<file path="src/rtl/clas_arbiter.sv">
// Purpose : two-requester arbiter feeding one shared 16-bit CLA add/sub unit, with the result held in a one-deep output register.
// Latency : 1 cycle. An op accepted at edge N is presented on rsp_* after edge N.
// Backpressure: req_ready is low while the output register is full and not draining. Drain and accept can happen in the same cycle.
//
// Ports: clk, rst (sync, active-high); req_valid[1:0]/req_ready[1:0] handshake;
//        sel0/a0/b0 and sel1/a1/b1 operands (sel: 0=add, 1=sub);
//        rsp_valid/rsp_ready handshake; rsp_id, rsp_result[15:0], rsp_c_out.
// Config : define CLAS_ARB_RR_EN for round-robin on ties. When it is not defined, requester 0 has fixed priority.

// Shared 16-bit carry-lookahead adder/subtractor. Subtract is computed as a + ~b + 1.
// c_out is the carry for add. For subtract, c_out = 1 means there was no borrow.
module clas_16bit (
  input  logic [15:0] a,
  input  logic [15:0] b,
  input  logic        sub,
  output logic [15:0] sum,
  output logic        c_out
);
  logic [15:0] bx, g, p;
  logic [16:0] c;
  logic [3:0]  gg, gp;

  always_comb begin
    bx = b ^ {16{sub}};
    g  = a & bx;
    p  = a ^ bx;
    // Group generate/propagate for each 4-bit group.
    for (int k = 0; k < 4; k++) begin
      gg[k] = g[4*k+3] | (p[4*k+3] & g[4*k+2]) | (p[4*k+3] & p[4*k+2] & g[4*k+1])
            | (p[4*k+3] & p[4*k+2] & p[4*k+1] & g[4*k]);
      gp[k] = &p[4*k +: 4];
    end
    // Group carries are computed by lookahead and do not ripple between groups.
    c     = '0;
    c[0]  = sub;
    c[4]  = gg[0] | (gp[0] & c[0]);
    c[8]  = gg[1] | (gp[1] & gg[0]) | (gp[1] & gp[0] & c[0]);
    c[12] = gg[2] | (gp[2] & gg[1]) | (gp[2] & gp[1] & gg[0]) | (gp[2] & gp[1] & gp[0] & c[0]);
    c[16] = gg[3] | (gp[3] & gg[2]) | (gp[3] & gp[2] & gg[1]) | (gp[3] & gp[2] & gp[1] & gg[0])
          | (gp[3] & gp[2] & gp[1] & gp[0] & c[0]);
    // Carries inside each group.
    for (int k = 0; k < 4; k++) begin
      for (int j = 1; j < 4; j++) begin
        c[4*k+j] = g[4*k+j-1] | (p[4*k+j-1] & c[4*k+j-1]);
      end
    end
    sum   = p ^ c[15:0];
    c_out = c[16];
  end
endmodule

module clas_arbiter (
  input  logic        clk,
  input  logic        rst,
  input  logic [1:0]  req_valid,
  output logic [1:0]  req_ready,
  input  logic        sel0,
  input  logic        sel1,
  input  logic [15:0] a0,
  input  logic [15:0] b0,
  input  logic [15:0] a1,
  input  logic [15:0] b1,
  output logic        rsp_valid,
  input  logic        rsp_ready,
  output logic        rsp_id,
  output logic [15:0] rsp_result,
  output logic        rsp_c_out
);
  typedef enum logic {ST_EMPTY = 1'b0, ST_FULL = 1'b1} state_e;

  state_e      state_q, state_d;
  logic        id_q, id_d;
  logic [15:0] result_q, result_d;
  logic        cout_q, cout_d;
  logic        last_grant_q, last_grant_d;

  logic [1:0]  grant;
  logic        can_accept, accept, gnt_id;
  logic        op_sel;
  logic [15:0] op_a, op_b, alu_sum;
  logic        alu_cout;

  always_comb begin
    grant = 2'b00;
    case (req_valid)
      2'b01: grant = 2'b01;
      2'b10: grant = 2'b10;
      2'b11: begin
`ifdef CLAS_ARB_RR_EN
        grant = last_grant_q ? 2'b01 : 2'b10;
`else
        grant = 2'b01;
`endif
      end
      default: grant = 2'b00;
    endcase
  end

  assign rsp_valid  = (state_q == ST_FULL);
  assign can_accept = !rsp_valid || rsp_ready;
  // Nothing is accepted during the reset cycle. An op accepted then would be lost.
  assign req_ready  = rst ? 2'b00 : (grant & {2{can_accept}});
  assign accept     = |req_ready;
  assign gnt_id     = grant[1];

  // With no grant, requester 0's operands are fed to the unit and the result is ignored.
  assign op_sel = gnt_id ? sel1 : sel0;
  assign op_a   = gnt_id ? a1   : a0;
  assign op_b   = gnt_id ? b1   : b0;

  clas_16bit u_clas (
    .a     (op_a),
    .b     (op_b),
    .sub   (op_sel),
    .sum   (alu_sum),
    .c_out (alu_cout)
  );

  always_comb begin
    state_d      = state_q;
    id_d         = id_q;
    result_d     = result_q;
    cout_d       = cout_q;
    last_grant_d = last_grant_q;
    case (state_q)
      ST_EMPTY: if (accept) state_d = ST_FULL;
      ST_FULL: begin
        if (accept)         state_d = ST_FULL;
        else if (rsp_ready) state_d = ST_EMPTY;
      end
      default: state_d = ST_EMPTY;
    endcase
    if (accept) begin
      id_d         = gnt_id;
      result_d     = alu_sum;
      cout_d       = alu_cout;
      last_grant_d = gnt_id;
    end
  end

  always_ff @(posedge clk) begin
    if (rst) begin
      state_q      <= ST_EMPTY;
      id_q         <= 1'b0;
      result_q     <= 16'h0000;
      cout_q       <= 1'b0;
      last_grant_q <= 1'b1;
    end else begin
      state_q      <= state_d;
      id_q         <= id_d;
      result_q     <= result_d;
      cout_q       <= cout_d;
      last_grant_q <= last_grant_d;
    end
  end

  assign rsp_id     = id_q;
  assign rsp_result = result_q;
  assign rsp_c_out  = cout_q;
endmodule

</file>
<file path="config.mk">
export PLATFORM = asap7
export DESIGN_NAME = clas_arbiter
export DESIGN_NICKNAME = d
export VERILOG_FILES = /design/src/rtl/clas_arbiter.sv
export SDC_FILE = /design/constraint.sdc
export NUM_CORES = 1
export LEC_CHECK = 0
export BUFFER_PORTS_ARGS = -buffer_cell BUFx4_ASAP7_75t_R
export CORE_UTILIZATION = 48
export CORNER = BC
export CTS_BUF_LIST = BUFx4_ASAP7_75t_R BUFx8_ASAP7_75t_R
export DETAILED_ROUTE_END_ITERATION = 16
export PLACE_DENSITY = 0.8
export SYNTH_ARGS = -nofsm -noshare
export SYNTH_HDL_FRONTEND = slang
export SYNTH_HIERARCHICAL = 1
export SYNTH_MINIMUM_KEEP_SIZE = 0
export SYNTH_SLANG_ARGS = --single-unit
</file>
<file path="constraint.sdc">
# times in ps, capacitances in fF
create_clock -name clk -period 370 [get_ports clk]
set_clock_uncertainty 10 [all_clocks]
set_input_delay 18.5 -clock clk [delete_from_list [all_inputs] [get_ports clk]]
set_output_delay 18.5 -clock clk [all_outputs]
set_load 5 [all_outputs]
</file>
Word-level counts from Yosys, hierarchy flattened:

Cells that the tools add are included.

* equal/unequal tests: 3
* mux-type cells: 9
* reductions and logical operators: 8
* bitwise operators: 88

Operator list (number)
* 1-bit bitwise AND: 48
* 16-bit bitwise XOR: 3
* 1-bit OR: 34
* 16-bit two-way mux: 2
* 16-bit bitwise AND: 1
* 4-bit AND reduction: 4
* 2-bit equality test, second input constant: 2
* 1-bit two-way mux: 4
* 2-bit one-hot mux with 2 select lines: 1
* 2-bit OR reduction: 2
* 2-bit bitwise AND: 1
* 2-bit by 1-bit equality test with 1-bit output, second input constant: 1
* 2-bit two-way mux: 1
* 1-bit one-hot mux with 2 select lines: 1
* 1-bit zero test: 1
* 1-bit logical OR: 1
* 1-bit inverter: 1

* word-level logic and storage cells: 112
* register bits after elaboration: 19
* input port bits: 71
* output and inout bits: 21

Logic depth before layout (Yosys ltp):

Gate-level depths: netlist of run 1.

* depth after elaboration: 21
* mapped depth: 18
* mapped depth without buffers: 16

Modules after synthesis:

Netlist of run 1, hierarchy kept.

Modules (own cells, without submodules)
* clas_arbiter: cells an instance 186, times used 1, sequential area each 5.540 um2, area each 19.858 um2
* clas_16bit: cells an instance 111, times used 1, sequential area each 0.000 um2, area each 13.793 um2

Worst setup path before layout of run 1:

OpenSTA, ideal clock, no wires.

* path kind: input to register
* start: in req_valid[0]
* end: reg result_q[15], in the netlist rsp_result[15]
* stages: 16
* setup slack: -31.9 ps
* setup time: 15.0 ps
* path buffers: 1
* data arrival time: 376.9 ps
* data required time: 345.0 ps
* cells stage by stage: INVx1 NAND2x1 BUFx2 AO21x1 XNOR2x2 AND3x1 OR2x2 AO222x2 AO221x2 FAx1 FAx1 FAx1 XOR2x2 XNOR2x2 AND4x1 AO21x2

* elaborated cells between the ends (all ways): 56
* classes of those cells: eq/ne (3); mux (5); bitwise (43); reduce/logical (5)

RTL lines
* start: declaration: RTL line 55 `input logic [1:0] req_valid,`
* 2-bit equality test / 2-bit by 1-bit equality test with 1-bit output (equally long branches): RTL line 85 `case (req_valid)`
* 2-bit OR reduction (no source line)
* 2-bit one-hot mux with 2 select lines (*): RTL line 85
* 16-bit two-way mux (*): RTL line 109 `assign op_b = gnt_id ? b1 : b0;`
* via op_b[11]: RTL line 80 `logic [15:0] op_a, op_b, alu_sum;`
* 16-bit bitwise XOR (*): RTL line 24 `bx = b ^ {16{sub}};`
* 16-bit bitwise XOR: RTL line 26 `p = a ^ bx;`
* 1-bit bitwise AND (on tied branches): RTL line 29, 30
* (+6 left out)
* 1-bit bitwise AND (*): RTL line 44 `c[4*k+j] = g[4*k+j-1] | (p[4*k+j-1] & c[4*k+j-1]);`
* 1-bit OR (*): RTL line 44
* 1-bit bitwise AND (*): RTL line 44
* 1-bit OR (*): RTL line 44
* 1-bit bitwise AND (*): RTL line 44
* 1-bit OR (*): RTL line 44
* 16-bit bitwise XOR (*): RTL line 47 `sum = p ^ c[15:0];`
* via alu_sum[15]: RTL line 80
* end signal: assignment: RTL line 151 `result_q <= result_d;`
* end: declaration: RTL line 73 `logic [15:0] result_q, result_d;`

Mark *: on every way through the listed nets, which the timed path passes. The rest lies on a longest branch.
A chain may end at the register's enable or synchronous reset.

Final worst setup path of run 1:

* start: in req_valid[0]
* end: reg result_q[15], in the netlist rsp_result[15]

* cells in the longest elaborated chain, start to end: 21
* elaborated cells between the ends (all ways): 56
* classes of those cells: eq/ne (3); mux (5); bitwise (43); reduce/logical (5)

RTL lines
* 2-bit equality test / 2-bit by 1-bit equality test with 1-bit output (equally long branches): RTL line 85
* 2-bit OR reduction (no source line)
* 2-bit one-hot mux with 2 select lines (*): RTL line 85
* 1-bit two-way mux (*): RTL line 107 `assign op_sel = gnt_id ? sel1 : sel0;`
* via op_sel: RTL line 79 `logic op_sel;`
* 16-bit bitwise XOR: RTL line 24
* 16-bit bitwise XOR / 16-bit bitwise AND (equally long branches): RTL line 26, 25
* 1-bit bitwise AND (on tied branches): RTL line 29, 30
* (+7 left out)
* 1-bit bitwise AND: RTL line 44
* 1-bit OR: RTL line 44
* 1-bit bitwise AND: RTL line 44
* 1-bit OR: RTL line 44
* 1-bit bitwise AND: RTL line 44
* 1-bit OR: RTL line 44
* 16-bit bitwise XOR (*): RTL line 47
* via alu_sum[15]: RTL line 80

Marks and branches as above.

==> results of run 1 <==
power groups by stage:
stage | clock [mW] | combinational [mW] | sequential, mW
floorplan | 0 | 0.245 | 0.125
global placement | 0 | 0.334 | 0.125
detailed placement | 0 | 0.337 | 0.126
CTS | 0.0495 | 0.338 | 0.123
global route | 0.0513 | 0.352 | 0.124
finish | 0.0488 | 0.338 | 0.123
worst max path at each step:
stage | from | slack (ps) | to
detailed placement | req_valid[0] | -39 | rsp_result[15]$_SDFFE_PP0P_
global placement | req_valid[0] | -34 | rsp_result[15]$_SDFFE_PP0P_
finish | req_valid[0] | 12 | rsp_result[15]$_SDFFE_PP0P_
floorplan | req_valid[1] | -11 | rsp_result[15]$_SDFFE_PP0P_
global route | req_valid[0] | 2 | rsp_result[15]$_SDFFE_PP0P_
CTS | req_valid[0] | 7 | rsp_result[15]$_SDFFE_PP0P_
stage by stage:
stage	worst slack [ps]	TNS [ps]	hold WS (ps)	total power, mW
after global routing	2.06	0	3.80	0.527
after global placement	-34.4	-92.7	34.1	0.459
after detailed placement	-39.0	-113	34.9	0.463
after floorplan	-10.8	-10.8	14.3	0.370
after CTS	7.05	0	4.07	0.511
final	11.7	0	3.07	0.510
tightest hold or removal path: stages:
cell	delay, ps
BUFx4f	13
BUFx3	15
NAND2x1	6
AND3x1	11
metal layers:
metal  routed length (um)  vias up
M7                      0        -
M6                      0        0
M5                     37        0
M4                     78       40
M3                    321      165
M2                    265     1469
M1                      -     1236
cell type report:
class,count,share of cell area (%)
multi-input combinational,213,50.1
timing repair buffer,142,29.4
sequential,19,11.5
inverter,43,4.29
tap,60,3.63
clock buffer,4,0.846
timing repair inverter,1,0.181
cell usage in the layout, fill, tap and decap left out, types with 3 or more instances in the layout:
cell,n
NOR2x1,18
XOR2x2,17
INVx1,40
AO21x2,17
BUFx3,43
AO21x1,43
FAx1,11
BUFx4,94
DFFHQNx1,19
AND4x1,18
AO221x2,3
BUFx6f,5
OR2x2,5
OA211x2,6
AND3x1,37
XNOR2x2,15
AOI21x1,4
logic make-up (layout without fill, tap and decap cells):
family / after synthesis / count (layout) / synth area share, %
flip-flops: 19 / 19 / 16.5
adder cells (fa/ha/maj): 13 / 13 / 7.45
XOR/XNOR: 32 / 32 / 15.3
AND/OR/NAND/NOR: 86 / 86 / 24.2
buffers and inverters: 65 / 190 / 12.2
AO/OA/AOI/OAI: 82 / 82 / 24.5
registers in the layout, indices dropped and copies added, names as in the netlist:
name and cells:
rsp_c_out 1, rsp_id 1, rsp_result 16, rsp_valid 1
repair_timing:
action | 4_1_cts | 5_1_grt
setup buffers | 0 | 1
endpoints found under the hold margin | 1 | 0
setup endpoints to repair | 0 | 1
hold buffers | 1 | 0
resized for setup | 0 | 6
==> results, run 1 <==
- Synthesis inferred 19 register bits.
- Summed over all instances, the cell type with the most area after synthesis is DFFHQNx1.
- Setup repair after global routing left no endpoint under its margin.
- The multi-input gate area in the final layout is 24.2 um2.
- The end of the worst register-to-register path is rsp_result[6]$_SDFFE_PP0P_.
- At the pin with the least slew margin, the transition time is 67.5 ps.
- The total global-route track usage is 8.12%.
- The die is 10.4 um wide.
- The internal power of the cells totals 0.331 mW.
- The wire length per cell is 1.46 um.
- Sorting the synthesized cells by how often they occur yields AO21x1, INVx1, AND3x1.
- The cell area that synthesis handed to floorplanning was 33.7 um2.
- After synthesis, the largest area contributor takes up 16.5% of total cell area.
- The congestion estimate from routability-driven global placement came to 0.515.
- The worst hold path cell count is 4.
- The layer flagged by global routing as most heavily used is M2.
- The floorplan step defined a die boundary enclosing 108 um2.
- The detailed-route DRC error count is 0.
- The launching element type of the critical path is a primary input.
- The worst path buffer plus inverter count is 3.
- The wire length of the first global-routing pass is 1210 um.
- The count of unique library cells instantiated by Yosys is 32.
- The gate count of the mapped netlist is 297.
- At the end of the flow the core is filled with cells to 71.6%.
- The number of cells on the worst reg-to-reg path is 3.
- The antenna violation net count after detailed routing is 0.
- Clock latency on the worst-skew pair, taken at its later pin, is 38 ps.
- Of the total power, the clock network draws 9.6%.
- The final layout net count is 505.
- The I/O pin total is 92.
- The number of warnings printed during yosys synthesis is 33.
- For this run, the slowest stage of the critical path takes 30 ps.
- The fraction of final layout cells sized beyond drive strength 1 is 52.6%.
- Row generation in the floorplan step produced 30 rows.
- The final wirelength is 702 um.
- The standard cell with the maximum stage delay on the critical path is XOR2x2.
- The number of antenna cells inserted is 0.
- The final number of hold-violating endpoints is 0.
- Counting the fill cells in the layout gives 398.
- The final max-slew violation count is 0.
- The non-filler instance count after layout is 482.
- Once placement finished, the instance area stood at 47.3 um2.
- The sequential group share of total power is 24.1%.
- In the final layout, flip-flops and latches occupy 5.54 um2.
- Global routing consumed, on the M4 layer, 3.42% of the routing resources.
- The number of sinks handled by clock tree synthesis is 19.
- The worst hold path class is in -> reg.
- The first detailed-routing pass ran for 3 iterations.
- The number of clock buffers inserted by TritonCTS is 3.
- The initial DRC count is 81.
- Of the available clock period, the critical path in the final layout requires 96.8%.
- After detailed placement, the design holds a cell count of 474.
- The combinational share of power is 66.3%.
- The core region area is 67.4 um2.
- The depth of the CTS H-tree is 1.
- The detailed-placement wirelength estimate is 620 um.
- The die height is 10.4 um.
- Summed over all nets, the switching power comes to 0.179 mW.
- The deepest clock path buffer count is 2.
- The share of async-settable or async-resettable flops after synthesis is 0%.
- The element type at the critical path end is a flop.
- The worst hold path begins at req_valid[0].
- The highest clock rate is 2790 MHz.
- The via count of the first global-routing pass came to 2873.
- The post-synthesis to final-layout area growth is 43.4%.
- IR analysis of the VDD net gives a maximum drop of 0.00283 V.
- The global routing M3 resource utilization is 15.2%.
- The family of cells with the greatest summed delay on the critical path is compound AO/OA/AOI/OAI gates.
- The root cell of the clock tree is BUFx4.
- The initial standard-cell utilization of the core is 50.0%.
- The post-synth net total is 379.
- The number of vias per cell after detailed routing is 6.04.
- The count of vias placed by the detailed router is 2910.
- The mean area per synthesized cell is 0.113 um2.
- Once layout is done, the placed cells without fillers occupy 48.2 um2.
- The flow ran to the end, and the final reports show no timing, DRC or antenna violations.
- The top flip-flop cell by instance count after synthesis is DFFHQNx1.
- The leakage power is 32.4 nW.
- Clock-pin slew was measured on the worst setup and hold paths at 15 ps.
- The total congestion overflow after global routing is 0.
- Across the run, the number of max-cap violations was 0.
- The total of endpoints with negative setup slack in the final report is 0.
- The total stage count of the critical path is 17.
- Entering global routing, the biggest net connects 24 pins.
- The number of buffers inserted by port buffering is 91.
- The flop-to-flop setup slack is 206 ps.
- The fraction of M2 tracks used by global routing is 18.0%.
- The end point of the worst hold path is rsp_id$_SDFFE_PP0P_.
- STA puts the critical path data arrival time at 379 ps.
- The required time of the critical path is 391 ps.
- The headroom to the max-slew limit is 78.9%.
- Power spread over the standard cell area amounts to 10600 mW/mm2.
- The critical path is of the in -> reg type.
- In this run the worst path has a maximum fanout of 6.
- Yosys instantiated no cell more often than AO21x1.
- The most frequent cell on the critical path is FAx1.
- The signal on the critical path passes through BUFx4f -> INVx6 -> AND3x1 -> AO21x1 -> BUFx6f -> XOR2x2 -> OA211x2 -> AO21x1 -> AO222x2 -> AO221x2 -> FAx1 -> FAx1 -> FAx1 -> XOR2x2 -> XNOR2x2 -> AND4x1 -> AO21x2.
- The CTS tree is done.
- The reg-to-reg critical path startpoint is rsp_valid$_SDFF_PP0_.
- By area the synthesized netlist is led by DFFHQNx1, AO21x1, AND3x1.
- The share of total power consumed by net switching is 35.1%.
- The post-route minimum period is 358 ps.
- Sequential elements use 16.5% of the synthesized area.
Power figures use the tool's default switching activity.
==> inputs of run 2 (changes only) <==
- CORE_UTILIZATION: 48 -> 30
- PLACE_DENSITY: 0.8 -> not set
- clock period: 370 -> 390 ps (I/O delays scaled with it)
==> run 2 against run 1 <==
Effect of this change: register-to-register slack improved by 18 ps; combinational power fell by 6.2%; largest power group unchanged; via count fell by 1.4%; non-clock buffer count fell by 5; global-route usage fell by 2.2 points.
==> results, run 2 (synthesis gave the netlist of run 1 again) <==
- The clock-pin transition on the worst setup and hold timing paths is 17 ps (+2 ps).
- The final number of hold-violating endpoints is 0 (unchanged).
- The number of buffers inserted by hold repair at cts is 1 (unchanged).
- The reg-to-reg critical path startpoint is rsp_valid$_SDFF_PP0_.
- The launching element type of the critical path is a primary input.
- The flip-flop count of the largest register, all copies and words added was 16 (unchanged).
- The total congestion overflow after global routing came to 0 (unchanged).
- In this run the clock root is driven by a BUFx4.
- The final max-slew violation count is 0 (unchanged).
- The CTS tree is done.
- The max-capacitance violation count is 0 (unchanged).
- The flow ran to the end, and the final reports show no timing, DRC or antenna violations.
- The highest fanout seen on the critical path came to 8 (+2).
- The worst path buffer plus inverter count was 3 (unchanged).
- The I/O pin total came to 92 (unchanged).
- The final wirelength came to 766 um (+9.1%).
- The number of clock buffers inserted by TritonCTS came to 3 (unchanged).
- The latest clock arrival within the worst-skew pair is 38 ps (about the same).
- In this run the most critical hold path is launched from req_valid[0].
- The worst path uses 93.4% of the clock period.
- The data arrival time at the worst-slack endpoint is 386 ps (+7 ps).
- The delay contributed by the slowest stage of the critical path was 29 ps (about the same).
- The number of buffers inserted by port buffering is 91 (unchanged).
- The highest metal layer carrying signal wires in the routed design is M5.
- The fraction of final layout cells sized beyond drive strength 1 is 50.5% (-2.1 points).
- Setup repair after global routing left no endpoint under its margin.
- The total power density per cell area is 9950 mW/mm2 (-5.9%).
- The largest net degree at the start of global routing is 24 (unchanged).
- The post-layout worst setup margin came to 25.6 ps (+13.9 ps).
- The total of endpoints with negative setup slack in the final report is 0 (unchanged).
- The tightest min-delay check is of the in -> reg type.
- The headroom to the max-slew limit is 78.6% (-0.26 points).
- The final setup TNS is 0 ps (unchanged).
- The deepest clock path buffer count came to 2 (unchanged).
- The end of the worst register-to-register path is rsp_result[6]$_SDFFE_PP0P_.
- The number of iterations in the first detailed-routing pass is 4 (+1).
- The transition time of the tightest slew-check pin is 68.3 ps (+0.816 ps).
- The number of antenna cells inserted came to 0 (unchanged).
- Derived from the worst setup path, the maximum achievable clock frequency is 2740 MHz.
- The wire length per cell was 1.56 um (+6.9%).
- The initial DRC count came to 109 (+35%).
- The die width is 12.6 um (+21%).
- The library cell used most frequently in the layout, excluding fill and tap cells, is BUFx4.
- The placement-stage cell area is 47.4 um2 (+0.15%).
- The leakage power is 31.6 nW (-2.4%).
- The detailed-route DRC error count is 0 (unchanged).
- The core region area is 108 um2 (+60%).
- The family of cells with the greatest summed delay on the critical path is compound AO/OA/AOI/OAI gates.
- The routed length on M4 is 52 um (-33%).
- The critical path is of the in -> reg type.
- The count of cells along the worst register-to-register path is 3 (unchanged).
- The post-synthesis to final-layout area growth is 42.2%.
- Subtracting the final worst setup slack from the clock period gives 364 ps.
- The total global-route track usage is 5.93% (-2.2 points).
- The global placer's final weighted congestion is 0.512 (-0.64%).
- Among the stages of the critical path, the cell type that occurs most often is FAx1.
- The antenna violation net count after detailed routing is 0 (unchanged).
- The pre-CTS worst setup slack is -20.2 ps (+18.8 ps).
- The largest vdd supply drop is 0.00409 V (+45%).
- The count of vias placed by the detailed router came to 2869 (-1.4%).
- The number of vias per cell after detailed routing was 5.83 (-3.4%).
- The final design area excluding fillers was 47.8 um2 (-0.85%).
- The die height was 12.6 um (+21%).
- The initial standard-cell utilization of the core is 31.1% (-19 points).
- The number of resized instances in the post-cts repair step came to 0 (unchanged).
- The detailed-placement wirelength estimate is 680 um (+9.7%).
- The detailed-routing wirelength on M2 was 300 um (+13%).
- The worst hold path terminates at rsp_id$_SDFFE_PP0P_.
- The library cells used most frequently in the layout, excluding fill and tap cells, are BUFx4, AO21x1, INVx1.
- The depth of the CTS H-tree is 1 (unchanged).
- The required time of the critical path is 412 ps (+21 ps).
- The wire length of the first global-routing pass is 1290 um (+7.2%).
- The flop-to-flop setup slack is 224 ps (+18 ps).
- The number of sinks handled by clock tree synthesis is 19 (unchanged).
- The total M3 wirelength after detailed routing is 362 um (+13%).
- The number of cell rows was 38 (+27%).
- Walking the worst path, the cells encountered are BUFx4 -> INVx2 -> NAND2x1 -> BUFx3 -> AO21x1 -> XOR2x2 -> AO32x1 -> AO221x2 -> AO22x1 -> AO221x2 -> FAx1 -> FAx1 -> FAx1 -> XOR2x2 -> XNOR2x2 -> AND4x1 -> AO21x2.
- The floorplan die area is 159 um2 (+47%).
- The standard cell with the maximum stage delay on the critical path is XOR2x2.
- The worst hold path cell count is 4 (unchanged).
- The number of setup buffers added after CTS is 0 (unchanged).
- The final layout net count was 499 (-1.2%).
- The worst setup path is captured at a flop.
- The via count of the first global-routing pass is 2985 (+3.9%).
run 2: metal layers:
layer	vias up	track usage (%)
M6	0	0
M5	0	2.54
M2	1463	12.9
M1	1223	-
M7	-	0
M3	129	11.8
M4	54	1.63
run 2: worst min-delay path: cells and delay by family:
kind	cells	cell delay, ps
and+or+nand+nor	2	16
buffers and inverters	2	28
run 2: through the flow:
step / std cells / util [%] / power, mW / hold slack (ps)
after floorplan: 297 / - / 0.348 / 15.3
after global placement: 487 / 43.9 / 0.437 / 35.9
after detailed placement: 487 / 43.9 / 0.438 / 36.1
after CTS: 492 / 44.3 / 0.479 / 2.72
after global routing: 492 / 44.3 / 0.494 / 2.74
final: 492 / 44.3 / 0.476 / 2.82
run 2: cell type report:
cell class	instances	area, um2
clock buffer	3	0.306
timing repair buffer	137	13.6
sequential	19	5.54
tap	76	2.22
fill	588	60.2
inverter	43	2.01
multi-input combinational	213	24.1
clock inverter	1	0.0583
run 2: how the worst max path moves through the flow:
stage | end | cells after the start | start
after floorplan | rsp_result[15]$_SDFFE_PP0P_ | 16 | req_valid[1]
after global placement | rsp_result[15]$_SDFFE_PP0P_ | 17 | req_valid[0]
after detailed placement | rsp_result[15]$_SDFFE_PP0P_ | 17 | req_valid[0]
after CTS | rsp_result[15]$_SDFFE_PP0P_ | 17 | req_valid[0]
after global routing | rsp_result[15]$_SDFFE_PP0P_ | 17 | req_valid[0]
final | rsp_result[15]$_SDFFE_PP0P_ | 17 | req_valid[0]
run 2: power by group:
| group | switching [mW] | total (mW) | internal, mW |
|---|---|---|---|
| clock network | 0.0230 | 0.0423 | 0.0193 |
| registers | 0.0125 | 0.117 | 0.104 |
| logic | 0.136 | 0.317 | 0.181 |
| total | 0.172 | 0.476 | 0.304 |
==> inputs of run 3 (changes only) <==
- CORE_UTILIZATION: 30 -> 35
==> run 3 against run 2 <==
Effect of this change: core utilization grew 5.7 points; largest power group unchanged; total power grew 0.31%; register-to-register slack is essentially flat; non-clock buffer count shrank 3; final area shrank 0.82%; critical endpoint unchanged; critical path type unchanged.
==> results, run 3 (synthesis gave the netlist of run 1 again) <==
- The run finished with clean final reports.
- The post-synthesis to final-layout area growth is 41.0%.
- The number of clock buffers inserted by TritonCTS came to 3 (unchanged).
- The largest vdd supply drop is 0.00316 V (-23%).
- The detailed-placement wirelength estimate is 634 um (-6.7%).
- The clock-pin transition on the worst setup and hold timing paths was 15 ps (about the same).
- Walking the worst path, the cells encountered are BUFx4 -> INVx2 -> BUFx6f -> AND3x1 -> AO21x1 -> XOR2x2 -> AO32x1 -> AO221x2 -> AO22x1 -> AO221x2 -> FAx1 -> FAx1 -> FAx1 -> XOR2x2 -> XNOR2x2 -> AND4x1 -> AO21x2.
- The final max-slew violation count was 0 (unchanged).
- The total congestion overflow after global routing is 0 (unchanged).
- The headroom to the max-slew limit is 78.8% (+0.14 points).
- In this run the worst hold path is classified as in -> reg.
- The core region area came to 95.0 um2 (-12%).
- The non-filler instance count after layout is 485 (-1.4%).
- The leakage power is 31.5 nW (-0.59%).
- The die height is 11.8 um (-6.2%).
- The number of antenna cells inserted is 0 (unchanged).
- The number of placed instances with taps included is 480 (-1.4%).
- The number of cell rows is 36 (-5.3%).
- The startpoint identified for the worst hold timing path is req_valid[0].
- The root cell of the clock tree is BUFx4.
- The most frequent cell on the critical path is FAx1.
- The wire length of the first global-routing pass is 1200 um (-7.6%).
- Leaving out fill and tap cells, the most frequent cell in the layout is BUFx4.
- The multi-input gate area in the final layout is 24.1 um2 (unchanged).
- The via count of the first global-routing pass is 2810 (-5.9%).
- The detailed-route DRC error count is 0 (unchanged).
- The final cell utilization of the core is 49.9% (+5.7 points).
- The flip-flop count of the largest register, all copies and words added is 16 (unchanged).
- The share of total power consumed by net switching is 35.3% (-0.80 points).
- The CTS tree is done.
- The wire length per cell is 1.48 um (-5.2%).
- The global placer's final weighted congestion is 0.531 (+3.8%).
- The total power density per cell area came to 10100 mW/mm2 (+1.1%).
- The highest clock rate was 2740 MHz (about the same).
- The data arrival time at the worst-slack endpoint is 385 ps (about the same).
- The number of buffers inserted by port buffering is 91 (unchanged).
- The clock network power share was 9.7% (+0.8 points).
- The I/O pin total is 92 (unchanged).
- The sequential group share of total power is 24.5% (about the same).
- The number of fillers in the final layout is 552 (-6.1%).
- The end point of the worst hold path is rsp_id$_SDFFE_PP0P_.
- The fraction of M2 tracks used by global routing came to 14.5% (+1.6 points).
- The end of the worst register-to-register path is rsp_result[6]$_SDFFE_PP0P_.
- The final number of hold-violating endpoints is 0 (unchanged).
- The total global-route track usage is 6.36% (+0.43 points).
- The area taken by flip-flops and latches is 5.54 um2 (unchanged).
- The count of vias placed by the detailed router is 2844 (-0.87%).
- The launching element type of the critical path is a primary input.
- The total of endpoints with negative setup slack in the final report is 0 (unchanged).
- The final layout net count was 496 (-0.60%).
- The antenna violation net count after detailed routing is 0 (unchanged).
- The combinational share of power is 65.8% (-0.8 points).
- The max-capacitance violation count is 0 (unchanged).
- The worst register-to-register path begins at rsp_valid$_SDFF_PP0_.
- The required time of the critical path is 411 ps (about the same).
- The initial standard-cell utilization of the core was 35.4% (+4.3 points).
- The floorplan die area was 139 um2 (-12%).
- The top cell types in the final layout, fill and taps aside, are BUFx4, AO21x1, INVx1.
- The placement-stage cell area was 47.0 um2 (-0.92%).
- The final wirelength was 716 um (-6.5%).
- The net switching power figure came to 0.169 mW (-1.9%).
- The internal power summed over all cells is 0.309 mW (+1.6%).
- The worst hold path cell count came to 4 (unchanged).
- The count of cells along the worst register-to-register path is 3 (unchanged).
- The initial DRC count is 45 (-59%).
- The latest clock arrival within the worst-skew pair is 38 ps (about the same).
- The deepest clock path buffer count came to 2 (unchanged).
- The number of sinks handled by clock tree synthesis came to 19 (unchanged).
- The post-route minimum period is 364 ps (-0.0597 ps).
- The transition time of the tightest slew-check pin is 67.9 ps (-0.441 ps).
- Tracing the worst setup path back leads to its startpoint at req_valid[0].
- Setup repair after global routing left no endpoint under its margin.
- The routing layer with the top usage in global route is M2.
- The flop-to-flop setup slack is 224 ps (about the same).
- The fraction of final layout cells sized beyond drive strength 1 is 50.1% (-0.36 points).
- The final design area excluding fillers is 47.4 um2 (-0.82%).
- The largest net degree at the start of global routing is 26 (+8.3%).
- The die width is 11.8 um (-6.2%).
- The largest individual stage delay along the critical path comes from the cell XOR2x2.
- The number of vias per cell after detailed routing was 5.86 (+0.56%).
- The delay contributed by the slowest stage of the critical path is 29 ps (about the same).
- The number of iterations in the first detailed-routing pass came to 4 (unchanged).
- The global routing M3 resource utilization came to 11.6% (-0.26 points).
- The depth of the CTS H-tree is 1 (unchanged).
- The setup path with the least slack is of type in -> reg.
- The portion of the clock cycle consumed by the worst path in the final layout is 93.4% (about the same).
- The element type at the critical path end is a flop.
- The highest fanout seen on the critical path is 25 (+17).
- The fraction of M4 tracks used by global routing is 3.02% (+1.4 points).
run 3: cell count changes in the layout (fill, tap and decap cells not counted):
cell and delta:
INVx2 -1, BUFx6f -1, BUFx3 -2, BUFx4 +1
run 3: what timing repair did:
item | in CTS | in global routing
hold buffers | 1 | 0
endpoints found under the hold margin | 1 | 0
gates resized for setup | 0 | 0
setup buffers | 0 | 0
run 3: worst max path at each step:
stage	endpoint	slack, ps	depth (start not counted)
5_1_grt	rsp_result[15]$_SDFFE_PP0P_	16	17
4_1_cts	rsp_result[15]$_SDFFE_PP0P_	26	17
6_report	rsp_result[15]$_SDFFE_PP0P_	26	17
3_3_place_gp	rsp_result[15]$_SDFFE_PP0P_	-16	17
3_5_place_dp	rsp_result[15]$_SDFFE_PP0P_	-20	17
2_1_floorplan	rsp_result[15]$_SDFFE_PP0P_	3	16
run 3: worst max-delay path: cells and delay by family:
| family | cells | cell delay, ps |
|---|---|---|
| AO/OA/AOI/OAI | 6 | 128 |
| XOR/XNOR | 3 | 72 |
| adder cells (fa/ha/maj) | 3 | 73 |
| buffers and inverters | 3 | 45 |
| AND/OR/NAND/NOR | 2 | 40 |
run 3: through the flow:
stage	setup TNS [ps]	worst slack (ps)	hold WS (ps)	total power, mW
floorplan	0	2.83	15.3	0.348
global placement	-32.7	-16.0	36.2	0.434
detailed placement	-46.1	-20.4	36.2	0.435
CTS	0	26.1	2.93	0.481
global route	0	16.0	3.64	0.495
finish	0	25.7	3.52	0.478
run 3: layer usage:
| metal | routed length (um) | share of wire, % | vias to the layer above |
|---|---|---|---|
| M1 | - | - | 1220 |
| M2 | 298 | 42 | 1441 |
| M3 | 295 | 41 | 141 |
| M4 | 83 | 12 | 42 |
| M5 | 39 | 5.4 | 0 |
| M6 | 0 | 0 | 0 |
| M7 | 0 | 0 | - |
run 3: final cells by class:
type                    count  area share, %
clock buffers               4          0.860
flip-flops and latches     19           11.7
inverters                  43           4.24
well taps                  72           4.43
repair buffers            134           28.1
multi-input cells         213           50.7
run 3: power by group through the flow:
| stage | sequential [mW] | clock, mW | combinational (mW) |
|---|---|---|---|
| detailed placement | 0.119 | 0 | 0.316 |
| global placement | 0.119 | 0 | 0.315 |
| global route | 0.118 | 0.0495 | 0.327 |
| CTS | 0.117 | 0.0474 | 0.317 |
| floorplan | 0.118 | 0 | 0.230 |
| finish | 0.117 | 0.0465 | 0.314 |
